## config.mk

```make
export PLATFORM = asap7
export DESIGN_NAME = adc_sclk_gen
export DESIGN_NICKNAME = d
export VERILOG_FILES = /design/src/rtl/adc_sclk_pkg.sv /design/src/rtl/adc_sclk_div.sv /design/src/rtl/adc_sclk_gen.sv
export SDC_FILE = /design/constraint.sdc
export NUM_CORES = 1
export LEC_CHECK = 0
export BUFFER_PORTS_ARGS = -buffer_cell BUFx2_ASAP7_75t_R
export CORE_MARGIN = 1
export CORE_UTILIZATION = 30
export CORNER = BC
export DETAILED_ROUTE_END_ITERATION = 10
export HOLD_SLACK_MARGIN = 15.0
export PLACE_DENSITY = 0.49
export SYNTH_ARGS = -nofsm -noshare
export SYNTH_HDL_FRONTEND = slang
export SYNTH_SLANG_ARGS = --single-unit
```

## constraint.sdc

```tcl
# times in ps, capacitances in fF
create_clock -name CLK -period 237 [get_ports CLK]
set_input_delay 47.4 -clock CLK [delete_from_list [all_inputs] [get_ports CLK]]
set_output_delay 47.4 -clock CLK [all_outputs]
set_load 1 [all_outputs]
```

## src/rtl/adc_sclk_pkg.sv

```systemverilog
// -----------------------------------------------------------------------------
// adc_sclk_pkg
// Shared definitions for the ADC serial-clock generator:
//   - state_t       : controller states (SETUP/HOLD are used only when the
//                     chip-select framing option is compiled in)
//   - ADC_DIV_W_DEF : default divider width
//   - ADC_CNT_W_DEF : default burst-length width
//   - edge_cnt_w()  : width of the edge counter, which holds 2*NUM_BITS
// -----------------------------------------------------------------------------
package adc_sclk_pkg;

  localparam int ADC_DIV_W_DEF = 8;
  localparam int ADC_CNT_W_DEF = 6;

  typedef enum logic [1:0] {
    ST_IDLE  = 2'd0,
    ST_SETUP = 2'd1,
    ST_RUN   = 2'd2,
    ST_HOLD  = 2'd3
  } state_t;

  // A burst of N bits has 2*N SCLK edges, so one extra bit is needed.
  function automatic int edge_cnt_w(input int cnt_w);
    return cnt_w + 1;
  endfunction

endpackage

```

## src/rtl/adc_sclk_div.sv

```systemverilog
// -----------------------------------------------------------------------------
// adc_sclk_div
// Reloadable down-counter used as the SCLK half-period timer.
//   clk   : system clock
//   rst   : synchronous reset, active-high (count cleared to 0)
//   load  : load 'value' into the counter this cycle
//   value : reload value (half-period minus one)
//   tick  : high while the count is 0; the counter parks at 0 when not loaded
// -----------------------------------------------------------------------------
module adc_sclk_div #(
  parameter int W = 8
) (
  input  logic         clk,
  input  logic         rst,
  input  logic         load,
  input  logic [W-1:0] value,
  output logic         tick
);

  logic [W-1:0] count;

  // NOTE: sequential state is written only with non-blocking assignments so
  // every register samples the pre-edge values of its neighbours.
  always_ff @(posedge clk) begin
    if (rst) begin
      count <= '0;
    end else if (load) begin
      count <= value;
    end else if (count != '0) begin
      count <= count - W'(1);
    end
  end

  assign tick = (count == '0);

endmodule

```

## src/rtl/adc_sclk_gen.sv

```systemverilog
// -----------------------------------------------------------------------------
// adc_sclk_gen
// Serial-clock generator for the ADC / touch-controller serial interface.
// Produces a burst of exactly NUM_BITS SCLK periods per START, with a
// programmable half-period (DIV+1 CLK cycles) and selectable idle polarity.
//
// Ports:
//   CLK       : system clock
//   RST       : synchronous reset, active-high
//   START     : one-cycle burst request, sampled only while idle
//   ABORT     : terminate a running burst on the next edge
//   DIV       : half-period minus one, latched at START
//   NUM_BITS  : SCLK periods per burst, latched at START (0 = DONE only)
//   CPOL      : idle level of SCLK, latched at START
//   SCLK      : registered serial clock
//   LEAD_STB  : high the cycle SCLK has just left its idle level
//   TRAIL_STB : high the cycle SCLK has just returned to its idle level
//   BUSY      : burst in progress
//   DONE      : one-cycle pulse when a burst completes
//   CS_n      : active-low chip select (only with ADC_SCLK_CS_EN)
//
// Build option ADC_SCLK_CS_EN adds CS_n and wraps RUN with SETUP and HOLD
// phases of DIV+1 cycles each; CS_n is low from START-accept to end of HOLD.
// -----------------------------------------------------------------------------
module adc_sclk_gen
  import adc_sclk_pkg::*;
#(
  parameter int DIV_W = ADC_DIV_W_DEF,
  parameter int CNT_W = ADC_CNT_W_DEF
) (
  input  logic             CLK,
  input  logic             RST,
  input  logic             START,
  input  logic             ABORT,
  input  logic [DIV_W-1:0] DIV,
  input  logic [CNT_W-1:0] NUM_BITS,
  input  logic             CPOL,
  output logic             SCLK,
  output logic             LEAD_STB,
  output logic             TRAIL_STB,
  output logic             BUSY,
  output logic             DONE
`ifdef ADC_SCLK_CS_EN
  ,
  output logic             CS_n
`endif
);

  localparam int EDGE_W = edge_cnt_w(CNT_W);
  localparam logic [EDGE_W-1:0] LAST_EDGE = EDGE_W'(1);

`ifdef ADC_SCLK_CS_EN
  localparam state_t ST_FIRST   = ST_SETUP;
  localparam state_t ST_AFTER   = ST_HOLD;
  localparam bit     DONE_AT_RUN = 1'b0;
`else
  localparam state_t ST_FIRST   = ST_RUN;
  localparam state_t ST_AFTER   = ST_IDLE;
  localparam bit     DONE_AT_RUN = 1'b1;
`endif

  state_t              state;
  logic [DIV_W-1:0]    div_q;
  logic                cpol_q;
  logic [EDGE_W-1:0]   edge_cnt;   // remaining SCLK edges; holds the latched burst length
  logic                tick;
  logic                start_req;
  logic                start_acc;
  logic                div_load;
  logic [DIV_W-1:0]    div_value;

  // ABORT beats START in IDLE; a zero-length request only latches CPOL.
  assign start_req = (state == ST_IDLE) && START && !ABORT;
  assign start_acc = start_req && (NUM_BITS != '0);

  // The divider is primed on accept and reloaded on every expiry while active,
  // so each phase (SETUP, every half-period, HOLD) lasts exactly DIV+1 cycles.
  assign div_load  = start_acc || ((state != ST_IDLE) && tick);
  assign div_value = start_acc ? DIV : div_q;

  assign BUSY = (state != ST_IDLE);

  adc_sclk_div #(.W(DIV_W)) u_div (
    .clk   (CLK),
    .rst   (RST),
    .load  (div_load),
    .value (div_value),
    .tick  (tick)
  );

  always_ff @(posedge CLK) begin
    if (RST) begin
      state     <= ST_IDLE;
      div_q     <= '0;
      cpol_q    <= 1'b0;
      edge_cnt  <= '0;
      SCLK      <= 1'b0;
      LEAD_STB  <= 1'b0;
      TRAIL_STB <= 1'b0;
      DONE      <= 1'b0;
    end else begin
      LEAD_STB  <= 1'b0;
      TRAIL_STB <= 1'b0;
      DONE      <= 1'b0;
      if (state == ST_IDLE) begin
        if (start_req) begin
          cpol_q <= CPOL;
          SCLK   <= CPOL;
          if (start_acc) begin
            div_q    <= DIV;
            edge_cnt <= {NUM_BITS, 1'b0};
            state    <= ST_FIRST;
          end else begin
            DONE <= 1'b1;
          end
        end else begin
          SCLK <= cpol_q;
        end
      end else if (ABORT) begin
        state <= ST_IDLE;
        SCLK  <= cpol_q;
      end else if (tick) begin
        case (state)
          ST_SETUP: state <= ST_RUN;
          ST_RUN: begin
            SCLK      <= ~SCLK;
            // Strobes are judged against the pre-toggle level, so they line
            // up with the cycle SCLK shows its new value.
            LEAD_STB  <= (SCLK == cpol_q);
            TRAIL_STB <= (SCLK != cpol_q);
            edge_cnt  <= edge_cnt - EDGE_W'(1);
            if (edge_cnt == LAST_EDGE) begin
              state <= ST_AFTER;
              if (DONE_AT_RUN) DONE <= 1'b1;
            end
          end
          ST_HOLD: begin
            state <= ST_IDLE;
            DONE  <= 1'b1;
          end
          default: state <= ST_IDLE;
        endcase
      end
    end
  end

`ifdef ADC_SCLK_CS_EN
  always_ff @(posedge CLK) begin
    if (RST) begin
      CS_n <= 1'b1;
    end else if (start_acc) begin
      CS_n <= 1'b0;
    end else if ((state != ST_IDLE) && (ABORT || ((state == ST_HOLD) && tick))) begin
      CS_n <= 1'b1;
    end
  end
`endif

endmodule

```

## asap7_excerpts/config.mk

```make
# Some lines of asap7/config.mk
# The design's config.mk overrides what is set with ?=.
export DONT_USE_CELLS          = *x1p*_ASAP7* *xp*_ASAP7*
export DONT_USE_CELLS          += SDF* ICG*
export IO_PLACER_H             ?= M4
export IO_PLACER_V             ?= M5
export PLACE_DENSITY ?= 0.60
export MIN_ROUTING_LAYER       ?= M2
export MIN_CLK_ROUTING_LAYER   ?= M4
export MAX_ROUTING_LAYER       ?= M7
```

## asap7_excerpts/tech.lef

```lef
# Some lines of asap7/lef/asap7_tech_1x_201209.lef
LAYER M1
  TYPE ROUTING ;
  DIRECTION VERTICAL ;
  PITCH 0.036 ;
  WIDTH 0.018 ;
END M1
LAYER M2
  TYPE ROUTING ;
  DIRECTION HORIZONTAL ;
  WIDTH 0.018 ;
  PITCH 0.045 0.036 ;
END M2
LAYER M3
  TYPE ROUTING ;
  DIRECTION VERTICAL ;
  PITCH 0.036 ;
  WIDTH 0.018 ;
END M3
LAYER M4
  TYPE ROUTING ;
  DIRECTION HORIZONTAL ;
  PITCH 0.048 ;
  WIDTH 0.024 ;
END M4
LAYER M5
  TYPE ROUTING ;
  DIRECTION VERTICAL ;
  PITCH 0.048 ;
  WIDTH 0.024 ;
END M5
LAYER M6
  TYPE ROUTING ;
  DIRECTION HORIZONTAL ;
  PITCH 0.064 ;
  WIDTH 0.032 ;
END M6
LAYER M7
  TYPE ROUTING ;
  DIRECTION VERTICAL ;
  PITCH 0.064 ;
  WIDTH 0.032 ;
  TYPE ROUTING ;
  DIRECTION VERTICAL ;
END M7
# Some lines of asap7/lef/asap7sc7p5t_28_R_1x_220121a.lef
SITE asap7sc7p5t
  CLASS CORE ;
  SIZE 0.054 BY 0.270 ;
END asap7sc7p5t
```

## asap7_excerpts/setRC.tcl

```tcl
# Some lines of asap7/setRC.tcl
# Resistance in kohm and capacitance in fF, per um of wire. Final timing uses extracted values instead.
set_layer_rc -layer M2 -resistance 4.62311E-02 -capacitance 1.84542E-01
set_layer_rc -layer M3 -resistance 3.63251E-02 -capacitance 1.53955E-01
set_layer_rc -layer M4 -resistance 2.03083E-02 -capacitance 1.89434E-01
set_layer_rc -layer M5 -resistance 1.93005E-02 -capacitance 1.71593E-01
set_layer_rc -layer M6 -resistance 1.18619E-02 -capacitance 1.76146E-01
set_layer_rc -layer M7 -resistance 1.25311E-02 -capacitance 1.47030E-01
set_wire_rc -signal -resistance 3.23151E-02 -capacitance 1.73323E-01
set_wire_rc -clock -resistance 5.13971E-02 -capacitance 1.44549E-01
```

## asap7_excerpts/cells.lib

```liberty
/* Parts of the Liberty data used for synthesis and timing (excerpt, values as in the source). It
   holds, for a selection of cell families, the type with the most instances after synthesis of run
   1. Some cells of the worst setup path after synthesis of run 1 are included. Some of that path's
   arcs have their delay table, in full. All files have the units and conditions of the first. Other
   cells, attributes and tables are omitted. */
/* asap7/lib/NLDM/asap7sc7p5t_AO_RVT_FF_nldm_211120.lib.gz */
library (asap7sc7p5t_AO_RVT_FF_nldm_211120) {
  delay_model : table_lookup;
  capacitive_load_unit (1,ff);
  leakage_power_unit : "1pW";
  time_unit : "1ps";
  voltage_unit : "1V";
  input_threshold_pct_fall : 50;
  input_threshold_pct_rise : 50;
  nom_temperature : 0;
  nom_voltage : 0.77;
  output_threshold_pct_fall : 50;
  output_threshold_pct_rise : 50;
  slew_lower_threshold_pct_fall : 10;
  slew_lower_threshold_pct_rise : 10;
  slew_upper_threshold_pct_fall : 90;
  slew_upper_threshold_pct_rise : 90;
  operating_conditions (PVT_0P77V_0C) {
    process : 1;
    temperature : 0;
    voltage : 0.77;
  }
  lu_table_template (delay_template_7x7_x1) {
    variable_1 : input_net_transition;
    variable_2 : total_output_net_capacitance;
  }
  cell (AOI21x1_ASAP7_75t_R) {
    area : 0.11664;
    pin (Y) {
      direction : output;
      function : "(!A1 * !B) + (!A2 * !B)";
      timing () {
        related_pin : "A2";
        timing_sense : negative_unate;
        timing_type : combinational;
        cell_rise (delay_template_7x7_x1) {
          index_1 ("5, 10, 20, 40, 80, 160, 320");
          index_2 ("0.36, 0.72, 1.44, 2.88, 5.76, 11.52, 23.04");
          values ( \
            "6.61904, 7.57595, 9.43794, 13.1391, 20.4504, 35.0378, 64.2007", \
            "7.76555, 8.77546, 10.6628, 14.3608, 21.6687, 36.3202, 65.4578", \
            "9.39493, 10.5845, 12.7651, 16.7629, 24.143, 38.7732, 67.8957", \
            "11.7534, 13.1869, 15.8286, 20.4805, 28.7235, 43.594, 72.5818", \
            "15.2158, 17.0023, 20.3459, 26.1667, 36.0269, 52.7429, 82.5106", \
            "20.6427, 22.9044, 27.1395, 34.3163, 46.5634, 66.3428, 100.886", \
            "29.273, 32.1719, 37.6842, 47.0505, 62.379, 87.3435, 128.041" \
          );
        }
      }
    }
    pin (A1) {
      direction : input;
      capacitance : 1.23979;
    }
    pin (A2) {
      direction : input;
      capacitance : 1.08977;
    }
    pin (B) {
      direction : input;
      capacitance : 1.24162;
    }
  }
}
/* asap7/lib/NLDM/asap7sc7p5t_INVBUF_RVT_FF_nldm_220122.lib.gz */
library (asap7sc7p5t_INVBUF_RVT_FF_nldm_211120) {
  cell (INVx1_ASAP7_75t_R) {
    area : 0.04374;
    leakage_power () {
      value : 32.6162;
    }
    pin (Y) {
      direction : output;
      function : "!A";
    }
    pin (A) {
      direction : input;
      capacitance : 0.683716;
    }
  }
}
/* asap7/lib/NLDM/asap7sc7p5t_SIMPLE_RVT_FF_nldm_211120.lib.gz */
library (asap7sc7p5t_SIMPLE_RVT_FF_nldm_250407) {
  lu_table_template (delay_template_7x7) {
    variable_1 : input_net_transition;
    variable_2 : total_output_net_capacitance;
  }
  cell (AND3x1_ASAP7_75t_R) {
    area : 0.08748;
    cell_leakage_power : 64.4823;
    leakage_power () {
      value : 64.4823;
    }
    pin (Y) {
      direction : output;
      function : "(A * B * C)";
    }
    pin (A) {
      direction : input;
      capacitance : 0.653322;
    }
    pin (B) {
      direction : input;
      capacitance : 0.612447;
    }
    pin (C) {
      direction : input;
      capacitance : 0.645417;
    }
  }
  cell (OR4x1_ASAP7_75t_R) {
    area : 0.10206;
    pin (Y) {
      direction : output;
      function : "(A) + (B) + (C) + (D)";
      timing () {
        related_pin : "D";
        timing_sense : positive_unate;
        timing_type : combinational;
        cell_fall (delay_template_7x7) {
          index_1 ("5, 10, 20, 40, 80, 160, 320");
          index_2 ("0.72, 1.44, 2.88, 5.76, 11.52, 23.04, 46.08");
          values ( \
            "25.4774, 28.3551, 33.0621, 40.9857, 55.1036, 82.0395, 135.341", \
            "26.2724, 29.148, 33.85, 41.7729, 55.8902, 82.8226, 136.125", \
            "27.7786, 30.6621, 35.3639, 43.2724, 57.4055, 84.3501, 137.654", \
            "30.1552, 33.0999, 37.8695, 45.8455, 59.9948, 86.9274, 140.229", \
            "33.5614, 36.5843, 41.473, 49.6212, 63.9987, 91.0379, 144.367", \
            "39.403, 42.5948, 47.7187, 56.1561, 70.6351, 97.8213, 151.307", \
            "50.4451, 53.9127, 59.4377, 68.282, 83.3181, 110.779, 164.325" \
          );
        }
      }
    }
    pin (A) {
      direction : input;
      capacitance : 0.65693;
    }
    pin (B) {
      direction : input;
      capacitance : 0.613645;
    }
    pin (C) {
      direction : input;
      capacitance : 0.612334;
    }
    pin (D) {
      direction : input;
      capacitance : 0.630443;
    }
  }
}
/* asap7/lib/NLDM/asap7sc7p5t_SEQ_RVT_FF_nldm_220123.lib */
library (asap7sc7p5t_SEQ_RVT_FF_nldm_220123) {
  cell (DFFHQNx1_ASAP7_75t_R) {
    area : 0.2916;
    leakage_power () {
      value : 150.698;
    }
    pin (QN) {
      direction : output;
      function : "IQN";
    }
    pin (CLK) {
      direction : input;
      capacitance : 0.52201;
    }
    pin (D) {
      direction : input;
      capacitance : 0.62135;
    }
    ff (IQN,IQNN) {
      clocked_on : "CLK";
      next_state : "!D";
    }
  }
}
```

Yosys cells after proc, flatten, opt, wreduce, memory -nomap -nowiden

Cells that the tools add are included.

Register bits: 30
Output and inout port bits: 5
Word-level logic and storage cells: 73

Add/sub/neg operators: 2
Equal/unequal tests: 10
Multiplexer cells: 28
Bitwise operators: 3
Reductions and logical operators: 21

Operator list:

| cell                                                 | count |
|---|---|
| 2-to-1 mux 7 bit                                     | 6 |
| 2-to-1 mux 8 bit                                     | 3 |
| 2-to-1 mux 2 bit                                     | 6 |
| 2-to-1 mux 1 bit                                     | 11 |
| zero test 8 bit                                      | 1 |
| nonzero test 2 bit                                   | 4 |
| nonzero test 8 bit                                   | 1 |
| subtractor 8 x 1 -> 8 bit (second input constant)    | 1 |
| equality test 7 x 1 -> 1 bit (second input constant) | 1 |
| subtractor 7 x 1 -> 7 bit (second input constant)    | 1 |
| nonzero test 3 bit                                   | 2 |
| nonzero test 6 bit                                   | 1 |
| AND reduction 5 bit                                  | 1 |
| OR reduction 5 bit                                   | 1 |
| equality test 2 bit (second input constant)          | 2 |
| logical AND 1 bit                                    | 4 |
| inequality test 2 bit (second input constant)        | 2 |
| inequality test 4 bit (second input constant)        | 1 |
| one-hot mux 2 bit (2 select lines)                   | 1 |
| AND reduction 2 bit                                  | 2 |
| AND reduction 4 bit                                  | 1 |
| inverter 1 bit                                       | 3 |
| equality test 2 x 1 -> 1 bit (second input constant) | 1 |
| zero test 2 bit                                      | 1 |
| 6 further kinds                                      | 6 |

Depth between registers and ports, before layout

Gate-level depths: netlist of run 1.

Depth in word-level cells: 7
Depth in mapped cells: 7
Gate-level depth less buffers: 5

Modules after synthesis

From an unflattened synthesis of run 1, not the netlist that was laid out.

Cell total of the unflattened synthesis: 192
Area, all modules: 24.130 µm²

Modules (own cells, without submodules):

| module       | instances | cells an instance | area each (µm²) |
|---|---|---|---|
| adc_sclk_gen | 1         | 141               | 17.190 |
| adc_sclk_div | 1         | 51                | 6.940 |

Worst setup path before layout of run 1

No wires, ideal clock.

Path type: input to register
Start point: input NUM_BITS[5]
End point: register u_div.count[0]
Library setup time: 10.1 ps
Arrival time: 181.0 ps
Path slack: 45.9 ps
Stages on the path: 6
Path buffers: 1
Path through: OR4x1 OR3x2 BUFx6f AOI21x1 NOR2x2 AO33x2

Longest elaborated chain between the ends: 4
Elaborated cells on any way between the ends: 6

Ends and longest elaborated chain:

| item                                                          | line               | RTL |
|---|---|---|
| from (decl)                                                   | adc_sclk_gen.sv:36 | `input logic [CNT_W-1:0] NUM_BITS,` |
| nonzero test 6 bit *                                          | adc_sclk_gen.sv:74 | `assign start_acc = start_req && (NUM_BITS != '0);` |
| logical AND 1 bit *                                           | adc_sclk_gen.sv:74 |  |
| 2-to-1 mux 8 bit / logical OR 1 bit (equally long branches)   | --                 |  |
| 2-to-1 mux 8 bit / nonzero test 2 bit (equally long branches) | --                 |  |
| to (signal assigned)                                          | adc_sclk_div.sv:28 | `count <= value;` |
| to (signal assigned)                                          | adc_sclk_div.sv:30 | `count <= count - W'(1);` |
| to (decl)                                                     | adc_sclk_div.sv:20 | `logic [W-1:0] count;` |

Mark *: on every way between the ends. The rest lies on a longest branch, timed or not.
A chain may end at the register's enable or synchronous reset.

Worst setup path in the final report of run 1

Start point: register state[1]
End point: output BUSY

Longest elaborated chain between the ends: 1

Ends and longest elaborated chain:

| item                   | line                | RTL |
|---|---|---|
| from (decl)            | adc_sclk_gen.sv:62  | `state_t state;` |
| from (signal assigned) | adc_sclk_gen.sv:93  | `state <= ST_IDLE;` |
| from (signal assigned) | adc_sclk_gen.sv:112 | `state <= ST_FIRST;` |
| from (signal assigned) | adc_sclk_gen.sv:120 | `state <= ST_IDLE;` |
| nonzero test 2 bit     | adc_sclk_gen.sv:81  | `assign BUSY = (state != ST_IDLE);` |
| to (decl)              | adc_sclk_gen.sv:41  | `output logic BUSY,` |

No other way between the ends.

The excerpt's cells in the synthesized netlist of run 1

Instances and area:

| cell             | count | total area (µm²) |
|---|---|---|
| DFFHQNx1         | 29    | 8.456 |
| INVx1            | 24    | 1.050 |
| AND3x1           | 16    | 1.400 |
| AOI21x1          | 5     | 0.583 |
| OR4x1            | 2     | 0.204 |
| other types (30) | 100   | 10.906 |
| total            | 176   | 22.599 |

Worst setup path after synthesis of run 1, arc by arc

No wires, ideal clock.

Path type: input to register
Input arrival: 47.4 ps

Arcs:

| cell    | arc   | transitions | slew at the input (ps) | fanout | output load (fF) | cell delay (ps) |
|---|---|---|---|---|---|---|
| OR4x1   | D->Y  | fall->fall  | 0.0                    | 1      | 0.64             | 24.4 |
| OR3x2   | C->Y  | fall->fall  | 9.5                    | 3      | 4.19             | 30.3 |
| BUFx6f  | A->Y  | fall->fall  | 17.2                   | 10     | 6.58             | 17.6 |
| AOI21x1 | A2->Y | fall->rise  | 9.2                    | 5      | 5.27             | 20.2 |
| NOR2x2  | B->Y  | rise->fall  | 35.4                   | 5      | 2.39             | 12.8 |
| AO33x2  | A1->Y | fall->fall  | 14.5                   | 1      | 0.62             | 28.3 |

Arrival time: 181.0 ps
Data required time: 226.9 ps
Path slack: 45.9 ps

==> impl_metrics.json, run 1 <==
{
  "powerDensity_nw_per_um2": 24300,
  "drt_iter0_drc": 42,
  "dpl_worst_slack_ps": 18.5,
  "worstPathRequired_ps": 190,
  "timing_worst_setup_path_type": "flop to primary output",
  "crit_slowest_cell": "DFFHQNx1",
  "power_frac_seq": 0.408,
  "timing.critical_path.max_delay_family": "buffers and inverters",
  "route.m4.wl_um": 31,
  "p_leak_nw": 15.5,
  "post_synth_inst_count": 176,
  "synthesized_flop_and_latch_total": 29,
  "drt_pass1_iterations": 2,
  "critical_path_buf_inv_count": 4,
  "post_cts_hold_buffer_count": 0,
  "timing_worst_slew_pin_value_ps": 98.6,
  "cts_max_path_buffers": 2,
  "finalHoldViolCount": 0,
  "gp_congestion": 0.543,
  "max-vdd-ir-drop_mv": 4.34,
  "avgRoutedWirePerCell_um": 1.62,
  "rsz0062_at_grt": "no",
  "power_internal_mw": 0.438,
  "row_count": 31,
  "syn-mean-instance-area_sq_um": 0.128,
  "grt_start_max_net_pins": 22,
  "worst_setup_hold_path_clk_slew_ps": 22,
  "power.net_switching_mw": 0.208,
  "ioPinCount": 24,
  "path_cells": "BUFx3 -> INVx1 -> BUFx3 -> BUFx2",
  "route.m3.wl_um": 187,
  "final-max-slew-violation-count": 0,
  "slew-limit-headroom": 0.692,
  "share_of_final_layout_standard_cells_stronger_than_drive_strength_1": 0.355,
  "tritoncts": "done",
  "wl_m2_um": 195,
  "clock_latency_on_the_worst_skew_pair_ps": 37,
  "htree_levels": 2,
  "grt_pass1_vias": 1509,
  "holdCritPathClass": "input port to flop",
  "cts_buffers": 5,
  "setup.reg_to_reg.worst_slack_ps": 36,
  "comb_power_share": 0.369,
  "antenna_left": 0,
  "design.final.nets": 221,
  "netlist_top_cells_area": "DFFHQNx1, AND3x1, AO32x1, AO21x1, INVx1",
  "cts.repair_timing.setup_buffer_count": 0,
  "final.setup.tns_ps": 0,
  "initial_utilization": 0.312,
  "cts.repair.resized": 0,
  "worstSetupStartpointType": "flop",
  "post-dp-hpwl_um": 319,
  "final-setup-viol-count": 0,
  "outcome": "completed",
  "routed_wirelength_um": 429,
  "critical-path-max-stage-delay_ps": 46,
  "setup.worst_path.end_class": "primary output",
  "floorplan.core_area_sq_um": 72.3,
  "cell_area_after_technology_mapping_sq_um": 22.6,
  "dr_total_vias": 1643,
  "clock-root-buffer": "BUFx2",
  "synth_largest_type_area_fraction": 0.374,
  "finalWorstPathRequiredPeriod_ps": 207,
  "syn2layout_area_growth_pct": 17.4,
  "max-cap-violations": 0,
  "port-buffer-count": 23,
  "netSwitchingFraction": 0.322,
  "route.detailed.drc": 0,
  "worst_clock_skew_ps": 2.89,
  "grt.overflow.total": 0,
  "ys_seq_area_frac": 0.374,
  "design.die.area_sq_um": 114,
  "layout_worst_path_cycle_share": 0.873,
  "synth.net_count": 195,
  "timing.critical_path.arrival_ps": 159,
  "fillerInstances": 376,
  "fp.dieW_um": 10.7,
  "number_of_vias_per_cell": 6.20,
  "share_clk_of_total_power": 0.223,
  "die_height_um": 10.7,
  "max_freq_ghz": 4.83,
  "clock_sinks": 29,
  "insertedDiodeCount": 0,
  "worstPathMaxFanout": 15,
  "global_route.usage.total": 0.0487,
  "yosys_top_cell_by_area": "DFFHQNx1",
  "layout_setup_ws_ps": 30.1,
  "yosys_warnings": 1,
  "critPathMostFrequentCell": "BUFx3",
  "grt_pass1_wl_um": 693,
  "synth_cell_types": 35
}
-- flip-flops by register name, summed over array words and instances, names as in the netlist --
register / count
state: 1
cpol_q: 1
div_q: 8
edge_cnt: 7
SCLK: 1
TRAIL_STB: 1
LEAD_STB: 1
DONE: 1
u_div.count: 8
-- layout make-up --
| type | count | area [sq um] | area share |
|---|---|---|---|
| Inverter | 24 | 1.05 | 0.0396 |
| Sequential cell | 29 | 8.46 | 0.319 |
| Clock buffer | 8 | 0.831 | 0.0313 |
| Tap cell | 62 | 1.81 | 0.0681 |
| Multi-Input combinational cell | 113 | 12.2 | 0.459 |
| Timing Repair Buffer | 29 | 2.20 | 0.0830 |
-- cell usage after synthesis (all sizes together) --
master	count
BUF	10
OA211	7
OA21	4
NAND2	8
OR2	1
NAND3	1
AO21	14
AO22	2
AOI221	1
AOI21	5
AO32	10
OR3	3
OR4	2
AOI211	3
OAI21	4
INV	24
NOR2	9
XOR2	1
AND4	1
AND2	11
DFFHQN	29
XNOR2	3
AO33	1
AND3	17
AO221	2
AND5	3
-- placed cells by master, fill, tap and decap left out, drive strengths merged --
cell type,n
XNOR2,3
INV,24
OAI21,4
AO21,14
AO221,2
BUF,37
AOI221,1
AOI21,5
OR2,1
OA211,7
DFFHQN,29
AO22,2
NAND3,1
OR4,2
AND4,1
NAND2,8
NOR2,9
AND5,3
XOR2,1
AND3,17
OR3,3
OA21,4
AOI211,3
AND2,11
AO32,10
AO33,1
-- path summary, 6_finish.rpt --
check | to | from | cells past startpoint
setup reg to reg | edge_cnt[3]$_SDFFE_PP0P_ | u_div.count[0]$_SDFFE_PP0P_ | 5
setup / recovery | BUSY | state[1]$_SDFFE_PP0P_ | 4
hold reg to reg | div_q[0]$_SDFFE_PP0P_ | div_q[0]$_SDFFE_PP0P_ | 2
hold / removal | u_div.count[5]$_SDFFE_PP0P_ | DIV[5] | 2
-- per-layer routing --
layer,global-route usage,share of wire
M2,0.116,0.45
M3,0.0840,0.44
M4,0.0213,0.072
M5,0.0184,0.033
M6,0,0
M7,0,0
-- through the flow --
step	utilization	total power, mW	hold WS, ps	instance area (sq um)	std cells
floorplan	-	0.479	43.2	22.6	176
global placement	0.355	0.510	44.5	25.7	257
detailed placement	0.355	0.508	44.5	25.7	257
CTS	0.367	0.647	28.6	26.5	265
global route	0.367	0.666	27.2	26.5	265
finish	0.367	0.646	29.5	26.5	265
-- power groups by stage --
stage | Sequential, mW | Clock [mW] | Combinational [mW]
after global placement | 0.271 | 0 | 0.239
final | 0.264 | 0.144 | 0.238
after detailed placement | 0.271 | 0 | 0.238
after global routing | 0.265 | 0.152 | 0.249
after CTS | 0.263 | 0.145 | 0.239
after floorplan | 0.267 | 0 | 0.212
-- cell families (layout without fill, tap and decap cells) --
family | after synthesis | in the layout | share of synthesized area
simple gates | 56 | 56 | 0.240
xor+xnor | 4 | 4 | 0.0284
flops | 29 | 29 | 0.374
buf+inv | 34 | 61 | 0.0865
compound gates | 53 | 53 | 0.271
Note: power is estimated with default switching activity, not from simulation.
==> run 2: changes to the inputs <==
Settings changed: CTS_BUF_LIST set to BUFx2_ASAP7_75t_R BUFx4_ASAP7_75t_R BUFx8_ASAP7_75t_R.
==> run 2 against run 1 <==
Clock power decreased by 7%. Wire length is the same. Utilization down 0.081 points. Largest cell class unchanged.
==> impl_metrics.json, run 2 (synthesis gave the netlist of run 1 again) <==
{
  "holdPathStages": 2,
  "outcome": "completed",
  "final-setup-viol-count": 0,
  "timing_worst_setup_path_type": "flop to primary output",
  "fillerInstances": 375,
  "cts_max_path_buffers": 2,
  "design.final.nets": 221,
  "comb_power_share": 0.375,
  "grt.overflow.total": 0,
  "max-vdd-ir-drop_mv": 4.31,
  "worst_clock_skew_ps": 3.05,
  "grt_start_max_net_pins": 22,
  "gp_congestion": 0.543,
  "floorplan.core_area_sq_um": 72.3,
  "antenna_left": 0,
  "tritoncts": "done",
  "clock_latency_on_the_worst_skew_pair_ps": 37,
  "finalWorstPathRequiredPeriod_ps": 207,
  "commonest_cells_after_routing_fill_and_taps_aside": "DFFHQNx1, BUFx2, INVx1",
  "setup.reg_to_reg.worst_slack_ps": 36,
  "dr_total_vias": 1643,
  "final.setup.tns_ps": 0,
  "die_height_um": 10.7,
  "global_route.usage.total": 0.0487,
  "power_frac_seq": 0.415,
  "timing.critical_path.arrival_ps": 159,
  "slew-limit-headroom": 0.692,
  "powerDensity_nw_per_um2": 24000,
  "routed_wirelength_um": 429,
  "ioPinCount": 24,
  "cts.repair_timing.setup_buffer_count": 0,
  "cts.repair.resized": 0,
  "post-dp-hpwl_um": 319,
  "layout_worst_path_cycle_share": 0.873,
  "row_count": 31,
  "grt_pass1_wl_um": 693,
  "grt_pass1_vias": 1509,
  "stdcell_count": 265,
  "share_of_final_layout_standard_cells_stronger_than_drive_strength_1": 0.355,
  "finalHoldViolCount": 0,
  "timing.reg2reg.worst_path_depth": 5,
  "multi_input_comb_area_sq_um": 12.2,
  "most_common_library_cell_in_the_layout_ignoring_fill_and_taps": "DFFHQNx1",
  "final-max-slew-violation-count": 0,
  "power_internal_mw": 0.429,
  "drt_iter0_drc": 42,
  "drt_pass1_iterations": 2,
  "post-place-cells": 257,
  "critical_path.reg2reg.startpoint": "u_div.count[0]$_SDFFE_PP0P_",
  "clock-root-buffer": "BUFx2",
  "max_freq_ghz": 4.83,
  "insertedDiodeCount": 0,
  "worstSetupStartpointType": "flop",
  "syn2layout_area_growth_pct": 17.2,
  "post_cts_hold_buffer_count": 0,
  "initial_utilization": 0.312,
  "port-buffer-count": 23,
  "fp.dieW_um": 10.7,
  "avgRoutedWirePerCell_um": 1.62,
  "setup.worst_path.end_class": "primary output",
  "rsz0062_at_grt": "no",
  "share_clk_of_total_power": 0.210,
  "netSwitchingFraction": 0.325,
  "design.die.area_sq_um": 114,
  "htree_levels": 2,
  "worstReg2RegEnd": "edge_cnt[3]$_SDFFE_PP0P_",
  "max-cap-violations": 0,
  "layout_top_registers": "div_q: 8 flops, u_div.count: 8 flops, edge_cnt: 7 flops",
  "route.detailed.drc": 0,
  "holdWs_ps": 29.7,
  "final-seq-area_sq_um": 8.46,
  "power.net_switching_mw": 0.207,
  "worstPathMaxFanout": 15,
  "holdCritPathClass": "input port to flop",
  "p_leak_nw": 15.5,
  "timing_worst_slew_pin_value_ps": 98.6,
  "number_of_vias_per_cell": 6.20,
  "clock_sinks": 29,
  "worst_setup_hold_path_clk_slew_ps": 21,
  "hold_path_end": "u_div.count[5]$_SDFFE_PP0P_",
  "worstPathRequired_ps": 190,
  "min_from": "DIV[5]",
  "cts_buffers": 5
}
==> run 2: cell count changes in the layout (fill, tap and decap cells not counted) <==
cell | previous run | this run
BUFx8 | 0 | 2
BUFx12 | 1 | 0
INVx2 | 0 | 1
BUFx4f | 2 | 0
==> run 2: power by group through the flow <==
stage | Clock, mW | Combinational (mW) | Sequential, mW
detailed placement | 0 | 0.238 | 0.271
global placement | 0 | 0.239 | 0.271
finish | 0.134 | 0.238 | 0.264
global route | 0.142 | 0.249 | 0.265
floorplan | 0 | 0.212 | 0.267
CTS | 0.135 | 0.239 | 0.263
==> run 2: routing by layer <==
metal / track usage / up-vias / wire length [um]
M7: 0 / - / 0
M6: 0 / 0 / 0
M5: 0.0184 / 0 / 14
M4: 0.0213 / 16 / 31
M3: 0.0840 / 67 / 187
M2: 0.116 / 885 / 195
M1: - / 675 / -
==> run 2: how the worst max path moves through the flow <==
stage,start,to,cells past startpoint
final,state[1]$_SDFFE_PP0P_,BUSY,4
after global routing,state[1]$_SDFFE_PP0P_,BUSY,4
after CTS,state[1]$_SDFFE_PP0P_,BUSY,4
after detailed placement,NUM_BITS[2],u_div.count[0]$_SDFFE_PP0P_,7
after global placement,NUM_BITS[2],u_div.count[0]$_SDFFE_PP0P_,7
after floorplan,NUM_BITS[5],u_div.count[0]$_SDFFE_PP0P_,6
==> run 2: critical path: stages (launching register included) <==
cell and delay (ps):
DFFHQNx1 46, BUFx3 27, INVx1 12, BUFx3 19
BUFx2 15
==> run 2: through the flow <==
step                      setup slack, ps  utilization  instance area [sq um]  total power [mW]
after CTS                            30.7        0.366                   26.5             0.637
after floorplan                      45.9            -                   22.6             0.479
after global placement               20.9        0.355                   25.7             0.510
final                                30.2        0.366                   26.5             0.636
after detailed placement             18.5        0.355                   25.7             0.508
after global routing                 25.2        0.366                   26.5             0.655
==> run 2: area by class of cell <==
cell class	instances	share of cell area
timing repair buffer	29	0.0831
multi-input combinational	113	0.460
sequential	29	0.319
clock inverter	1	0.00220
inverter	24	0.0396
tap	62	0.0683
clock buffer	7	0.0270
==> run 3: changes to the inputs <==
Settings changed: CORE_MARGIN 1 to 1.5.
==> run 3 against run 2 <==
Cell area is 0.83% lower. Fmax increased by 1.1%. Global-route usage fell by 0.88 points. Via count grew 0.61%. Critical path depth unchanged. Combinational power hardly changed. Critical endpoint unchanged. Largest cell class unchanged. Highest routed layer unchanged.
==> impl_metrics.json, run 3 (synthesis gave the netlist of run 1 again) <==
{
  "clock_latency_on_the_worst_skew_pair_ps": 37,
  "commonest_cells_after_routing_fill_and_taps_aside": "DFFHQNx1, BUFx2, INVx1",
  "timing.reg2reg.worst_path_depth": 5,
  "path_cells": "BUFx3 -> INVx1 -> BUFx3 -> BUFx2",
  "die_height_um": 11.7,
  "drt_pass1_iterations": 4,
  "power_internal_mw": 0.398,
  "layout_worst_path_cycle_share": 0.863,
  "p_leak_nw": 15.3,
  "dr_total_vias": 1653,
  "power_frac_seq": 0.437,
  "design.final.nets": 221,
  "layout_top_registers": "div_q: 8 flops, u_div.count: 8 flops, edge_cnt: 7 flops",
  "powerDensity_nw_per_um2": 22900,
  "critPathMostFrequentCell": "BUFx3",
  "rsz0062_at_grt": "no",
  "critical_path_depth": 4,
  "share_of_final_layout_standard_cells_stronger_than_drive_strength_1": 0.355,
  "final-seq-area_sq_um": 8.46,
  "syn2layout_area_growth_pct": 16.2,
  "placed_area_sq_um": 25.7,
  "insertedDiodeCount": 0,
  "layout_setup_ws_ps": 32.4,
  "initial_utilization": 0.312,
  "cts_buffers": 5,
  "final-max-slew-violation-count": 0,
  "ioPinCount": 24,
  "timing.critical_path.arrival_ps": 157,
  "antenna_left": 0,
  "grt_pass1_wl_um": 707,
  "floorplan.core_area_sq_um": 72.3,
  "critical_path_buf_inv_count": 4,
  "fp.dieW_um": 11.7,
  "cts.repair_timing.setup_buffer_count": 0,
  "cts_max_path_buffers": 2,
  "row_count": 31,
  "clock-root-buffer": "BUFx2",
  "timing_worst_setup_path_type": "flop to primary output",
  "grt.overflow.total": 0,
  "holdPathStages": 2,
  "worstSetupStartpointType": "flop",
  "slew-limit-headroom": 0.685,
  "outcome": "completed",
  "holdCritPathClass": "input port to flop",
  "worstPathRequired_ps": 190,
  "route.detailed.drc": 0,
  "design.die.area_sq_um": 136,
  "finalHoldViolCount": 0,
  "cts.repair.resized": 0,
  "netSwitchingFraction": 0.340,
  "final-setup-viol-count": 0,
  "post_cts_hold_buffer_count": 0,
  "crit_slowest_cell": "DFFHQNx1",
  "tritoncts": "done",
  "finalWorstPathRequiredPeriod_ps": 205,
  "multi_input_comb_area_sq_um": 12.2,
  "global_route.usage.total": 0.0398,
  "clock_sinks": 29,
  "critical-path-max-stage-delay_ps": 46,
  "setup.worst_path.end_class": "primary output",
  "avgRoutedWirePerCell_um": 1.64,
  "post-dp-hpwl_um": 326,
  "worst_setup_hold_path_clk_slew_ps": 20,
  "power.net_switching_mw": 0.204,
  "grt_start_max_net_pins": 22,
  "fin_area_sq_um": 26.3,
  "max-cap-violations": 0,
  "drt_iter0_drc": 40,
  "worstPathMaxFanout": 15,
  "worst_clock_skew_ps": 2.88,
  "htree_levels": 2,
  "routed_wirelength_um": 435,
  "gp_congestion": 0.504,
  "max_freq_ghz": 4.89,
  "grt_pass1_vias": 1492,
  "max-vdd-ir-drop_mv": 3.76,
  "number_of_vias_per_cell": 6.24,
  "comb_power_share": 0.394,
  "share_clk_of_total_power": 0.169,
  "dpl_worst_slack_ps": 16.4,
  "final.setup.tns_ps": 0,
  "port-buffer-count": 23,
  "timing.critical_path.max_delay_family": "buffers and inverters",
  "timing_worst_slew_pin_value_ps": 101,
  "fillerInstances": 367
}
[run 3: cell type report]
cell class                      count  share of cell area
Clock inverter                      2             0.00444
Clock buffer                        6              0.0167
Inverter                           24              0.0400
Sequential cell                    29               0.322
Tap cell                           62              0.0689
Timing Repair Buffer               29              0.0838
Multi-Input combinational cell    113               0.464
[run 3: per-stage QoR]
| stage | power [mW] | hold slack, ps | instances | util |
|---|---|---|---|---|
| final | 0.602 | 30.9 | 265 | 0.363 |
| after global routing | 0.623 | 29.1 | 265 | 0.363 |
| after floorplan | 0.479 | 43.2 | 176 | - |
| after detailed placement | 0.508 | 45.2 | 257 | 0.355 |
| after global placement | 0.509 | 45.2 | 257 | 0.355 |
| after CTS | 0.604 | 30.1 | 265 | 0.363 |
[run 3: final timing paths]
check	start	endpoint	slack [ps]
worst max-delay path	state[1]$_SDFFE_PP0P_	BUSY	32
worst min register to register	div_q[0]$_SDFFE_PP0P_	div_q[0]$_SDFFE_PP0P_	45
worst max register to register	u_div.count[0]$_SDFFE_PP0P_	edge_cnt[3]$_SDFFE_PP0P_	38
worst min-delay path	DIV[6]	div_q[6]$_SDFFE_PP0P_	31
[run 3: per-layer routing]
layer / track usage / wire length [um] / up-vias
M7: 0 / 0 / -
M6: 0 / 0 / 0
M5: 0.0124 / 12 / 0
M4: 0.0191 / 35 / 13
M3: 0.0675 / 189 / 80
M2: 0.0964 / 197 / 885
M1: - / - / 675
[run 3: power groups by stage]
| stage | Combinational [mW] | Sequential, mW | Clock (mW) |
|---|---|---|---|
| floorplan | 0.212 | 0.267 | 0 |
| global placement | 0.238 | 0.271 | 0 |
| detailed placement | 0.237 | 0.271 | 0 |
| CTS | 0.238 | 0.263 | 0.103 |
| global route | 0.248 | 0.266 | 0.109 |
| finish | 0.237 | 0.263 | 0.102 |
